## src/rtl/imm_extend_pipe.sv

```systemverilog
// Immediate extender (sign / zero / upper / branch) feeding a 2-entry elastic
// buffer with valid/ready handshakes on both sides.
module imm_extend_pipe #(
  parameter int unsigned IN_W     = 16,
  parameter int unsigned OUT_W    = 32,
  parameter int unsigned BR_SHIFT = 2
) (
  input  logic             clk,
  input  logic             reset,
  input  logic             in_valid,
  output logic             in_ready,
  input  logic [IN_W-1:0]  in_imm,
  input  logic [1:0]       in_mode,
  output logic             out_valid,
  input  logic             out_ready,
  output logic [OUT_W-1:0] out_data,
  output logic [1:0]       out_mode
);

  localparam int unsigned EXT_W = OUT_W - IN_W;

  typedef enum logic [1:0] {
    MODE_SIGN   = 2'b00,
    MODE_ZERO   = 2'b01,
    MODE_UPPER  = 2'b10,
    MODE_BRANCH = 2'b11
  } mode_e;

  logic [1:0]       count_q, count_d;
  logic             wptr_q, wptr_d;
  logic             rptr_q, rptr_d;
  logic [OUT_W-1:0] data_q [2];
  logic [OUT_W-1:0] data_d [2];
  logic [1:0]       mode_q [2];
  logic [1:0]       mode_d [2];

  logic [OUT_W-1:0] sext;
  logic [OUT_W-1:0] ext_data;
  logic             push;
  logic             pop;

  // in_ready depends only on registered count and reset, never on out_ready
  assign in_ready  = (count_q != 2'd2) & ~reset;
  assign out_valid = (count_q != 2'd0);
  assign out_data  = out_valid ? data_q[rptr_q] : '0;
  assign out_mode  = out_valid ? mode_q[rptr_q] : '0;
  assign push      = in_valid & in_ready;
  assign pop       = out_valid & out_ready;

  always_comb begin
    sext     = {{EXT_W{in_imm[IN_W-1]}}, in_imm};
    ext_data = sext;
    case (mode_e'(in_mode))
      MODE_SIGN:   ext_data = sext;
      MODE_ZERO:   ext_data = {{EXT_W{1'b0}}, in_imm};
      MODE_UPPER:  ext_data = {in_imm, {EXT_W{1'b0}}};
      MODE_BRANCH: ext_data = sext << BR_SHIFT;
      default:     ext_data = sext;
    endcase
  end

  always_comb begin
    data_d  = data_q;
    mode_d  = mode_q;
    wptr_d  = wptr_q;
    rptr_d  = rptr_q;
    count_d = count_q;
    if (push) begin
      data_d[wptr_q] = ext_data;
      mode_d[wptr_q] = in_mode;
      wptr_d         = ~wptr_q;
    end
    if (pop) begin
      rptr_d = ~rptr_q;
    end
    case ({push, pop})
      2'b10:   count_d = count_q + 2'd1;
      2'b01:   count_d = count_q - 2'd1;
      default: count_d = count_q;
    endcase
  end

  always_ff @(posedge clk) begin
    if (reset) begin
      count_q <= '0;
      wptr_q  <= 1'b0;
      rptr_q  <= 1'b0;
      data_q  <= '{default: '0};
      mode_q  <= '{default: '0};
    end else begin
      count_q <= count_d;
      wptr_q  <= wptr_d;
      rptr_q  <= rptr_d;
      data_q  <= data_d;
      mode_q  <= mode_d;
    end
  end

endmodule

```

## config.mk

```make
export PLATFORM = ihp-sg13g2
export DESIGN_NAME = imm_extend_pipe
export DESIGN_NICKNAME = d
export VERILOG_FILES = /design/src/rtl/imm_extend_pipe.sv
export SDC_FILE = /design/constraint.sdc
export NUM_CORES = 1
export LEC_CHECK = 0
export ABC_CLOCK_PERIOD_IN_PS = 1300
export BUFFER_PORTS_ARGS = -buffer_cell sg13g2_buf_4
export CORE_ASPECT_RATIO = 0.6
export CORE_MARGIN = 20
export CORE_UTILIZATION = 50
export DETAILED_ROUTE_END_ITERATION = 8
export GPL_TIMING_DRIVEN = 0
export HOLD_SLACK_MARGIN = 0.1
export PLACE_DENSITY = 0.71
export SLEW_MARGIN = 25
export SYNTH_ARGS = -nofsm -noshare
export SYNTH_HDL_FRONTEND = slang
export SYNTH_SLANG_ARGS = --single-unit
```

## constraint.sdc

```tcl
create_clock -name clk -period 1.3 [get_ports clk]
set_clock_uncertainty 0.05 [all_clocks]
set_input_delay 0.065 -clock clk [delete_from_list [all_inputs] [get_ports clk]]
set_output_delay 0.065 -clock clk [all_outputs]
set_load 0.01 [all_outputs]
```

==> impl_summary.md, run 1 <==
Global route
The initial antenna violation count is 0. The largest net degree at the start of global routing is 17. The total routing resource utilization after global routing is between 10% and 20%. The via count of the first global-routing pass is around 4300. The wire length of the first global-routing pass is 30000 µm. The aggregate global routing overflow is 0.

Setup path
STA classifies the critical path startpoint as an input pin. STA puts the critical path data required time at 1420 ps. The maximum fanout encountered on the critical timing path is 8. The source of the critical timing path is in_valid.

The endpoint type of the worst setup path is a register. The origin of the critical flop-to-flop path is count_q[0]$_SDFFE_PP0P_. Data arrives at the worst endpoint at between 1000 and 1500 ps. By startpoint and endpoint, the worst setup path is classified as input pin to register.

Logic synthesis
By area, the combinational part of the netlist is dominated by simple AND/OR/NAND/NOR gates. A synthesized cell averages 15.5 µm². Ranked by instance count, the synthesized netlist is headed by 78 x a21oi_1, 72 x dfrbpq_1, 59 x nor2_1. After synthesis, the cell types taking the most area are dfrbpq_1 46%, a21oi_1 9.3%, nor2_1 5.6%. The area of the mapped netlist is 7600 µm². The count of cell types in the netlist is 27. In the synthesized netlist the dominant register cell turns out to be dfrbpq_1.

The number of cells produced by synthesis is 490. The post-synthesis simple-gate area fraction is around a quarter. Yosys instantiated no cell more often than a21oi_1. The fraction of post-synthesis cell area in the top cell type by area is 46.4%. The synthesized netlist devotes 17.8% of its cell area to compound gates.

For this run, the number of Yosys warnings is 1. Of the total synthesized cell area, the portion taken by XOR and XNOR cells is less than 1%. The number of synthesized register bits is 72.

The sequential fraction of the synthesis area is 46.4%. The largest total area in the synthesized netlist belongs to dfrbpq_1. The proportion of synthesized area in mux cells is between 3 and 4%.

Drt
The number of violations reported at the end of detailed-routing iteration 0 is a little over 300. The routed design uses around 1000 µm of Metal4 wire. Dividing the detail-routed wire length by the instance count gives approximately 28 µm. After detailed routing, the number of vias per cell comes to 5.88.

In the detailed route, the total length drawn on Metal3 is 9620 µm. The final antenna-violating net count is 0. The Metal2 wire length is 9450 µm. For this block, the routed nets add up to 20100 µm of wire.

The first detailed-routing pass took 4 iterations. Summing over every cut layer, the via total after detailed routing is 4242. The final routed DRC violation total is 0.

Clock tree
In this run, CTS created clock tree buffers numbering 17. Counting every sink on the clock net gives 72. The number of levels in the clock H-tree is 4. For the worst-skew pair, the clock arrives at the later sink with an insertion delay of 300 ps.

Clock tree synthesis selected as its root buffer the cell buf_8. The TritonCTS clock tree is built. The clock passes through at most 2 buffers. Clock-pin slew was measured on the worst setup and hold paths at roughly 30 ps.

Layout
The ratio of cells with drive above 1 in the final layout is approximately 22%. The fill cell instance count of the final layout is 612. The number of diodes added for antenna fixing is 0. The post-layout net count is 737. The core utilization of the finished layout is 75.0%.

The area added between synthesis and finish is 42.2%.

Floorplan
58 I/O pins were placed. From left edge to right edge, the die measures 199 µm. The die footprint is approximately 27000 µm². The die boundary height is 136 µm. The initial core utilization is 52.7%. The flow inserted 0 tap cells. The initialized floorplan defines 24 standard-cell rows. The core box area is 14400 µm².

STA
The smallest clock period supported by the final layout is computed as 1250 ps. The worst hold slack is roughly 130 ps. The number of pins with negative max-slew slack in the final report came to 0. The final-report hold violation count is 0. Headroom to the max-slew limit came out at 89.3%.

The slew at the pin closest to its max-slew limit is around 270 ps. The final critical-path share of the clock period is 96.0%. After routing, the total negative slack on setup checks comes to 0 ps. Setup violations remaining at the end of the flow were counted as 0. Static timing analysis puts the maximum clock frequency at 0.801 GHz. The max-fanout violation count is 1.

Power and ir drop
The overall power of the completed layout is 6.63 mW. IR analysis of the VDD net gives a maximum drop of 13.9 mV. In this run the power density over the cells is slightly above 600 nW/µm². Summed over all cells, the static leakage comes to 320 nW.

Placement
The number of port buffers is 54. Once detailed placement completed, the half-perimeter wirelength came to 15200 µm. The weighted congestion at the end of routability-driven global placement is 0.496.

Hold path
The startpoint identified for the worst hold timing path is reset. The path type of the worst min-delay path is input pin to register.

Run status
The run finished, with violations left. The checks that failed: max-fanout violations.

Run
The number of max-cap violations is 0.
-- logic make-up after synthesis --
group / after synthesis
buffers and inverters: 53
xor gates and xnor gates: 1
AOI/OAI and AO/OA: 140
DFF: 72
muxes: 16
other: 1
and+or+nand+nor: 207
-- layout make-up --
cell class	count	area (µm²)	area share [%]
clock buffers	17	749	6.93
inverters	4	21.8	0.201
clock inverters	8	43.5	0.403
repair buffers	138	1820	16.9
tie cells	72	523	4.84
multi-input cells	364	3500	32.4
flip-flops and latches	72	3530	32.7
plain buffers	46	611	5.66
-- worst max-delay path, stage by stage --
cell	delay (ps)
dlygate4sd3_1	360
buf_8	90
nor2b_2	120
and3_1	160
buf_8	90
buf_16	70
buf_4	110
buf_4	110
buf_4	120
a21oi_1	80
-- routing by layer --
layer | track usage, % | part of all wire (%)
Metal3 | 17.8 | 48
Metal5 | 0 | 0.14
Metal4 | 0 | 5.0
Metal2 | 23.6 | 47
-- registers in the layout, indices dropped and copies added, names as in the netlist --
signal / flops
count_q: 2
data_q: 64
mode_q: 4
rptr_q: 1
wptr_q: 1
-- power breakdown --
part	internal [mW]	switching, mW
Clock	1.86	0.790
Sequential	3.13	0.0428
Combinational	0.393	0.408
-- worst paths after layout --
path | to | slack, ps | cells past startpoint
setup reg to reg | count_q[1]$_SDFFE_PP0P_ | 70 | 6
setup / recovery | data_q[25]$_SDFFE_PP0P_ | 50 | 10
hold / removal | count_q[1]$_SDFFE_PP0P_ | 130 | 4
hold reg to reg | data_q[1]$_SDFFE_PP0P_ | 250 | 2
-- layout by cell type, fill, tap and decap left out --
master and instances:
nor3_1 16, buf_1 45, o21ai_1 32, inv_1 12
xor2_1 1, dlygate4sd3_1 29, a21oi_2 7, mux2_1 16
dfrbpq_1 69, a21oi_1 71, nand3_1 2, nand2b_2 1
nor2b_2 2, and3_1 1, nor2b_1 16, nand3b_1 2
buf_8 14, a21o_1 15, buf_2 26, nor2_2 2
a22oi_1 15, tiehi 72, buf_16 18, nand2_2 1
or2_1 2, nor3_2 14, nand2_1 53, dfrbpq_2 3
nor2_1 58, and2_1 1, buf_4 69, nand2b_1 36
-- through the flow --
stage          cell area, µm²  setup slack [ps]  instances
2_1_floorplan            8120               346        561
3_3_place_gp             8900               201        615
3_5_place_dp             9210              -296        658
4_1_cts                 10600             -2.39        714
5_1_grt                 10800             -2.53        721
6_report                10800              51.8        721
-- timing repair --
| action | 4_1_cts | 5_1_grt |
|---|---|---|
| setup buffers | 4 | 8 |
| gates resized for setup | 26 | 38 |
| hold buffers | 29 | 0 |
| setup endpoints to repair | 70 | 82 |
| hold endpoints to repair | 39 | 0 |
| pin swaps | 2 | 3 |
Power figures use the tool's default switching activity.
==> inputs of run 2 (changes only) <==
==> constraint.sdc (replaced) <==
create_clock -name clk -period 1.3 [get_ports clk]
set_clock_uncertainty 0.05 [all_clocks]
set_input_delay 0.195 -clock clk [delete_from_list [all_inputs] [get_ports clk]]
set_output_delay 0.195 -clock clk [all_outputs]
set_load 0.01 [all_outputs]
==> impl_summary.md, run 2 (synthesis results as in run 1) <==
Run status
The flow ran to the end, but the final reports show violations. The final reports fail on max-fanout violations, negative setup slack.

Global route
The total routing resource utilization after global routing is 10.1% (-0.092 points). The largest net degree at the start of global routing is 17 (unchanged). The initial antenna violation count is 0 (unchanged).

The wire length of the first global-routing pass is 29700 µm (-1.1%). The via count of the first global-routing pass is 4250 (-2.3%). The aggregate global routing overflow is 0 (unchanged).

Setup path
The startpoint-to-endpoint class of the critical path is register to primary output. The setup slack on the worst flop-to-flop path is 60 ps (about the same). The worst register-to-register path begins at count_q[0]$_SDFFE_PP0P_. The endpoint type of the worst setup path is a primary output.

The maximum fanout encountered on the critical timing path was 8 (unchanged). The critical path data required time is 1050 ps (-370 ps). The data arrival at the endpoint of the critical path is 1090 ps (-280 ps).

STA classifies the critical path startpoint as a register. The count of cells along the worst register-to-register path is 9 (+3). The worst register-to-register path ends at data_q[26]$_SDFFE_PP0P_.

Clock tree
The number of levels in the clock H-tree came to 4 (unchanged). The TritonCTS clock tree is built. The clock net sink count came to 72 (unchanged). The clock buffer count from CTS came to 17 (unchanged). The cell sitting at the root of the clock tree is a buf_8. The maximum count of clock buffers along a single path is 2 (unchanged). The clock transition at the register clock pins on the worst setup and hold paths after CTS is 30 ps (about the same). The clock latency on the worst-skew pair came to 300 ps (about the same).

Placement
The half-perimeter wire length after detailed placement came to 15200 µm (unchanged). The number of instances in the placed design was 658 (unchanged). The weighted congestion at the end of routability-driven global placement came to 0.496 (unchanged). The number of port buffers is 54 (unchanged). The worst setup timing slack at the placement stage came to -426 ps (-130 ps).

The cell area after placement was 9210 µm² (unchanged).

Power and ir drop
The leakage power is 326 nW (+1.9%). The peak supply drop is 15.2 mV (+9.2%). The cell-internal power is 5.39 mW (about the same). The combinational cell fraction of total power is 12.2% (about the same). The portion of total power attributed to sequential cells was 47.9% (about the same). The overall power of the completed layout came to 6.63 mW (+0.12%).

The relative contribution of the clock network to total power was 39.9% (about the same). The proportion of total power due to net switching is 18.8% (+0.049 points). The net switching component of the power is 1.24 mW (+0.38%).

The areal power density over the cells was 619 nW/µm² (+0.95%).

STA
The fmax was 0.746 GHz (-6.8%). The worst hold slack came to 120 ps (-13.2 ps). Setup repair after global routing could not meet its margin everywhere.

The final-report hold violation count is 0 (unchanged). The final critical-path share of the clock period is 103% (+7.0 points). The final count of negative-setup-slack endpoints is 12 (+12).

The clock period minus final worst setup slack is 1340 ps (+91.5 ps). The worst slew slack as a fraction of its limit was 89.1% (-0.22 points). The number of pins with negative max-slew slack in the final report came to 0 (unchanged). The least setup slack across all paths after layout is -39.7 ps (-91.5 ps). The max-fanout violation count was 1 (unchanged). The slew at the pin closest to its max-slew limit is 273 ps (+5.47 ps).

Floorplan
The core box area came to 14400 µm² (unchanged). The tap cell instance count came to 0 (unchanged). The number of placement rows is 24 (unchanged). The die boundary height is 136 µm (unchanged). The die footprint is 27000 µm² (unchanged).

The horizontal extent of the die came to 199 µm (unchanged). The initial core utilization is 52.7% (unchanged). The number of I/O pins is 58 (unchanged).

Hold path
The path with the worst hold slack has its endpoint at count_q[1]$_SDFFE_PP0P_. The worst hold path begins at in_valid. The min-delay analysis places its worst path in the category input pin to register.

The worst hold path cell count is 4 (unchanged).

Layout
The cell area after layout is 10700 µm² (-0.82%). The area added between synthesis and finish is 41.0%. Leaving out fill and tap cells, the most frequent cells in the layout are 72 x tiehi, 69 x dfrbpq_1, 63 x buf_4. The most common cell after layout, fill and taps aside is tiehi. The number of diodes added for antenna fixing came to 0 (unchanged). The post-layout net count came to 717 (-2.7%). The largest registers in the layout are data_q: 64 flops, mode_q: 4 flops, count_q: 2 flops. The count of placed standard cells in the final layout, fillers left out was 701 (-2.8%). The fill cell instance count of the final layout was 613 (+0.16%). The register bank with the most flops is data_q. The number of flip-flops under the largest register name is 64 (unchanged).

The ratio of cells with drive above 1 in the final layout was 25.2% (+3.5 points).

Run
The number of max-cap violations is 0 (unchanged).

Drt
The total wirelength of the detailed-routed design is 19900 µm (-1.2%). The final antenna-violating net count is 0 (unchanged). The iteration count of the initial detailed-routing pass came to 4 (unchanged).

The vias after detailed routing is 4090 (-3.6%). The number of violations reported at the end of detailed-routing iteration 0 is 282 (-7.8%). The via density per instance is 5.83 (-0.83%). The final routed DRC violation total is 0 (unchanged). The post-detailed-route wirelength per cell is 28.3 µm (+1.6%).
-- run 2: per-stage QoR --
step	setup TNS, ps	utilization, %
6_report	-224	74.4
3_3_place_gp	0	61.7
5_1_grt	-2080	74.4
3_5_place_dp	-14970	63.9
2_1_floorplan	0	-
4_1_cts	-317	72.8
-- run 2: area by class of cell --
type	instances	area, µm²	share of cell area, %
Multi-Input combinational cell	364	3580	33.4
Sequential cell	72	3530	33.0
Timing Repair Buffer	118	1610	15.0
Clock buffer	17	749	6.99
Buffer	46	653	6.09
Tie cell	72	523	4.88
Clock inverter	8	43.5	0.406
Inverter	4	21.8	0.203
-- run 2: layer usage --
metal   global-route usage (%)  wire [µm]
Metal3                    17.7       9630
Metal5                       0         34
Metal4                       0        937
Metal2                    23.2       9250
-- run 2: worst max-delay path by stage --
stage / start / to / slack, ps / cells after the start
floorplan: in_valid / data_q[11]$_SDFFE_PP0P_ / 300 / 8
finish: rptr_q$_SDFFE_PP0P_ / out_mode[1] / -40 / 5
global placement: count_q[1]$_SDFFE_PP0P_ / out_data[15] / 70 / 5
detailed placement: reset / data_q[38]$_SDFFE_PP0P_ / -430 / 10
global route: rptr_q$_SDFFE_PP0P_ / out_data[10] / -100 / 5
CTS: rptr_q$_SDFFE_PP0P_ / out_data[24] / -30 / 7
-- run 2: critical path: stages, from the launching register on --
cell,delay (ps)
dfrbpq_2,240
buf_2,130
buf_4,120
nand2_1,80
a21oi_2,100
buf_4,120
-- run 2: power groups by stage --
stage / clock network [mW] / logic, mW / registers, mW
2_1_floorplan: 0 / 0.401 / 3.18
3_3_place_gp: 0 / 0.598 / 3.19
3_5_place_dp: 0 / 0.655 / 3.19
4_1_cts: 2.67 / 0.761 / 3.18
5_1_grt: 2.76 / 0.868 / 3.18
6_report: 2.65 / 0.809 / 3.18
-- run 2: timing repair --
| action | 4_1_cts | 5_1_grt |
|---|---|---|
| resized for setup | 69 | 31 |
| setup buffers | 10 | 8 |
| setup endpoints to repair | 70 | 76 |
| hold buffers | 3 | 0 |
| pin swaps | 7 | 9 |
| hold endpoints to repair | 3 | 0 |
==> inputs of run 3 (changes only) <==
- ABC_AREA: not set -> 1
==> impl_summary.md, run 3 <==
Run status
The flow ran to the end, but the final reports show violations. The final reports fail on max-fanout violations, negative setup slack.

Drt
The Metal3 wire length is 8740 µm (-9.2%). The Metal2 wire length is 9140 µm (-1.2%). The via density per instance is 5.90 (+1.2%). The number of violations reported at the end of detailed-routing iteration 0 is 216 (-23%).

The iteration count of the initial detailed-routing pass came to 4 (unchanged). The post-detailed-route wirelength per cell came to 27.8 µm (-1.7%). The total wirelength of the detailed-routed design is 19100 µm (-3.7%). The final routed DRC violation total was 0 (unchanged). The sum of Metal4 wire segment lengths after detailed routing is 1100 µm (+17%). The final antenna-violating net count is 0 (unchanged). The vias after detailed routing is 4056 (-0.83%).

Floorplan
The initial core utilization came to 52.9% (+0.18 points). The horizontal extent of the die came to 193 µm (-3.2%). The die boundary height came to 132 µm (-2.8%).

The core box area was 13200 µm² (-8.2%). The tap cell instance count came to 0 (unchanged). The die footprint was 25400 µm² (-6.0%).

The number of placement rows is 23 (-4.2%). The number of I/O pins is 58 (unchanged).

Power and ir drop
The areal power density over the cells is 661 nW/µm² (+6.8%). The peak supply drop is 7.51 mV (-51%). The leakage power is 285 nW (-12%).

Setup path
The worst setup path is captured at a primary output. The critical path data required time came to 1050 ps (about the same). The startpoint-to-endpoint class of the critical path is register to primary output. The type of element launching the critical path is a register.

The maximum fanout encountered on the critical timing path is 8 (unchanged). The data arrival at the endpoint of the critical path is 1140 ps (+50 ps).

Logic synthesis
The number of warnings printed during yosys synthesis came to 1 (unchanged). The mean cell area of the mapped netlist came to 14.9 µm² (-4.0%). By area the synthesized netlist is led by dfrbpq_1 50%, o21ai_1 15%, a21oi_1 9.6%. The fraction of post-synthesis cell area in the top cell type by area is 50.4% (+4.0 points).

In the synthesized netlist, the cells that appear most often are 118 x o21ai_1, 74 x a21oi_1, 72 x dfrbpq_1. The number of synthesized register bits is 72 (unchanged). The sequential fraction of the synthesis area is 50.4% (+4.0 points).

dfrbpq_1 takes more of the synthesized area than any other cell. The number of cells produced by synthesis is 470 (-4.1%). Among all flip-flop cells after synthesis, the most frequent one is dfrbpq_1. The count of cell types in the netlist came to 20 (-26%). The area of the mapped netlist came to 7000 µm² (-7.9%). o21ai_1 is the most common cell in the netlist.

STA
The max-fanout violation count is 1 (unchanged). The final-report hold violation count came to 0 (unchanged). The number of pins with negative max-slew slack in the final report is 0 (unchanged).

The least setup slack across all paths after layout was -86.3 ps (-46.7 ps). The final count of negative-setup-slack endpoints is 23 (+11). The worst slew slack as a fraction of its limit is 89.7% (+0.62 points).

The slew at the pin closest to its max-slew limit was 258 ps (-15.5 ps). The clock period minus final worst setup slack is 1390 ps (+46.7 ps). Setup repair after global routing could not meet its margin everywhere. The fmax came to 0.721 GHz (-3.4%).

The final critical-path share of the clock period is 107% (+3.6 points).

Layout
The post-layout net count is 703 (-2.0%). The cell area after layout is 10300 µm² (-3.6%). The core utilization of the finished layout is 78.1% (+3.8 points). In the layout the commonest cells are 118 x o21ai_1, 72 x tiehi, 70 x dfrbpq_1. The ratio of cells with drive above 1 in the final layout is 22.1% (-3.1 points).

data_q holds more flip-flops than any other register. The largest registers in the layout are data_q: 64 flops, mode_q: 4 flops, count_q: 2 flops. The number of flip-flops under the largest register name is 64 (unchanged).

The area added between synthesis and finish is 47.6%. The number of diodes added for antenna fixing is 0 (unchanged). The fill cell instance count of the final layout is 519 (-15%).

The most common cell after layout, fill and taps aside is o21ai_1.

Global route
The wire length of the first global-routing pass is 27800 µm (-6.5%). The largest net degree at the start of global routing is 17 (unchanged). The aggregate global routing overflow was 0 (unchanged). The total routing resource utilization after global routing is 9.92% (-0.16 points).

The via count of the first global-routing pass came to 3984 (-6.3%). The initial antenna violation count is 0 (unchanged).

Clock tree
The number of levels in the clock H-tree is 4 (unchanged). The clock net sink count is 72 (unchanged). The TritonCTS clock tree is built. The clock transition at the register clock pins on the worst setup and hold paths after CTS is 30 ps (about the same). Clock tree synthesis selected as its root buffer the cell buf_8. The clock buffer count from CTS is 17 (unchanged). The maximum count of clock buffers along a single path is 2 (unchanged). The clock latency on the worst-skew pair is 300 ps (about the same).

Placement
The weighted congestion at the end of routability-driven global placement is 0.503 (+1.5%). The cell area after placement is 8610 µm² (-6.5%). The half-perimeter wire length after detailed placement is 13600 µm (-10%). The number of port buffers is 57 (+5.6%).

Hold path
The worst hold path belongs to the class input pin to register.

Run
The number of max-cap violations is 0 (unchanged).
run 3: report_power, final:
part           total, mW  internal (mW)  switching (mW)
logic              0.984          0.478           0.506
registers           3.20           3.15          0.0439
clock network       2.65           1.86           0.790
run 3: worst paths after layout:
kind / slack [ps] / cells after the start / endpoint / from
worst max-delay path: -90 / 8 / out_data[15] / count_q[1]$_SDFFE_PP0P_
worst min-delay path: 130 / 4 / wptr_q$_SDFFE_PP0P_ / reset
worst max register to register: 50 / 11 / data_q[63]$_SDFFE_PP0P_ / count_q[0]$_SDFFE_PP0P_
worst min register to register: 280 / 2 / data_q[38]$_SDFFE_PP0P_ / data_q[38]$_SDFFE_PP0P_
run 3: area by class of cell:
type	count	area (µm²)	share of cell area (%)
multi-input cells	300	2660	25.8
clock buffers	17	749	7.25
flip-flops and latches	72	3530	34.2
inverters	60	379	3.67
repair buffers	122	1800	17.4
plain buffers	36	642	6.22
tie cells	72	523	5.06
clock inverters	8	43.5	0.421
run 3: cells by family after synthesis:
family	share of synthesized area, %
AO/OA/AOI/OAI	27.2
buffers and inverters	12.2
AND/OR/NAND/NOR	10.1
flip-flops	50.4
other	0.104
run 3: worst max-delay path, stage by stage (launching register included):
cell and delay, ps:
dfrbpq_2 200, inv_4 30, nand2_2 40, buf_8 90
buf_16 80, buf_16 70, o21ai_1 90, a21oi_2 130
buf_8 110
run 3: what timing repair did:
item,in CTS,in global routing
pin swaps,1,8
hold buffers,6,0
resized for setup,57,49
endpoints found under the hold margin,9,0
setup buffers,11,11
endpoints found under the setup margin,98,76
run 3: layer usage:
layer | vias to the layer above | part of all wire (%) | global-route usage, %
Metal5 | - | 0.75 | 0
Metal4 | 10 | 5.7 | 0.0527
Metal3 | 199 | 46 | 17.1
Metal2 | 1861 | 48 | 23.2
Metal1 | 1986 | - | -
run 3: through the flow:
| step | setup WS (ps) | power [mW] | cells | hold WS, ps | TNS (ps) |
|---|---|---|---|---|---|
| 3_5_place_dp | -680 | 3.91 | 635 | 272 | -33250 |
| 2_1_floorplan | 306 | 3.59 | 541 | 204 | 0 |
| 6_report | -86.3 | 6.83 | 687 | 134 | -638 |
| 5_1_grt | -159 | 7.01 | 687 | 122 | -3140 |
| 4_1_cts | -46.3 | 6.71 | 676 | 117 | -541 |
| 3_3_place_gp | 15.3 | 3.86 | 598 | 269 | 0 |
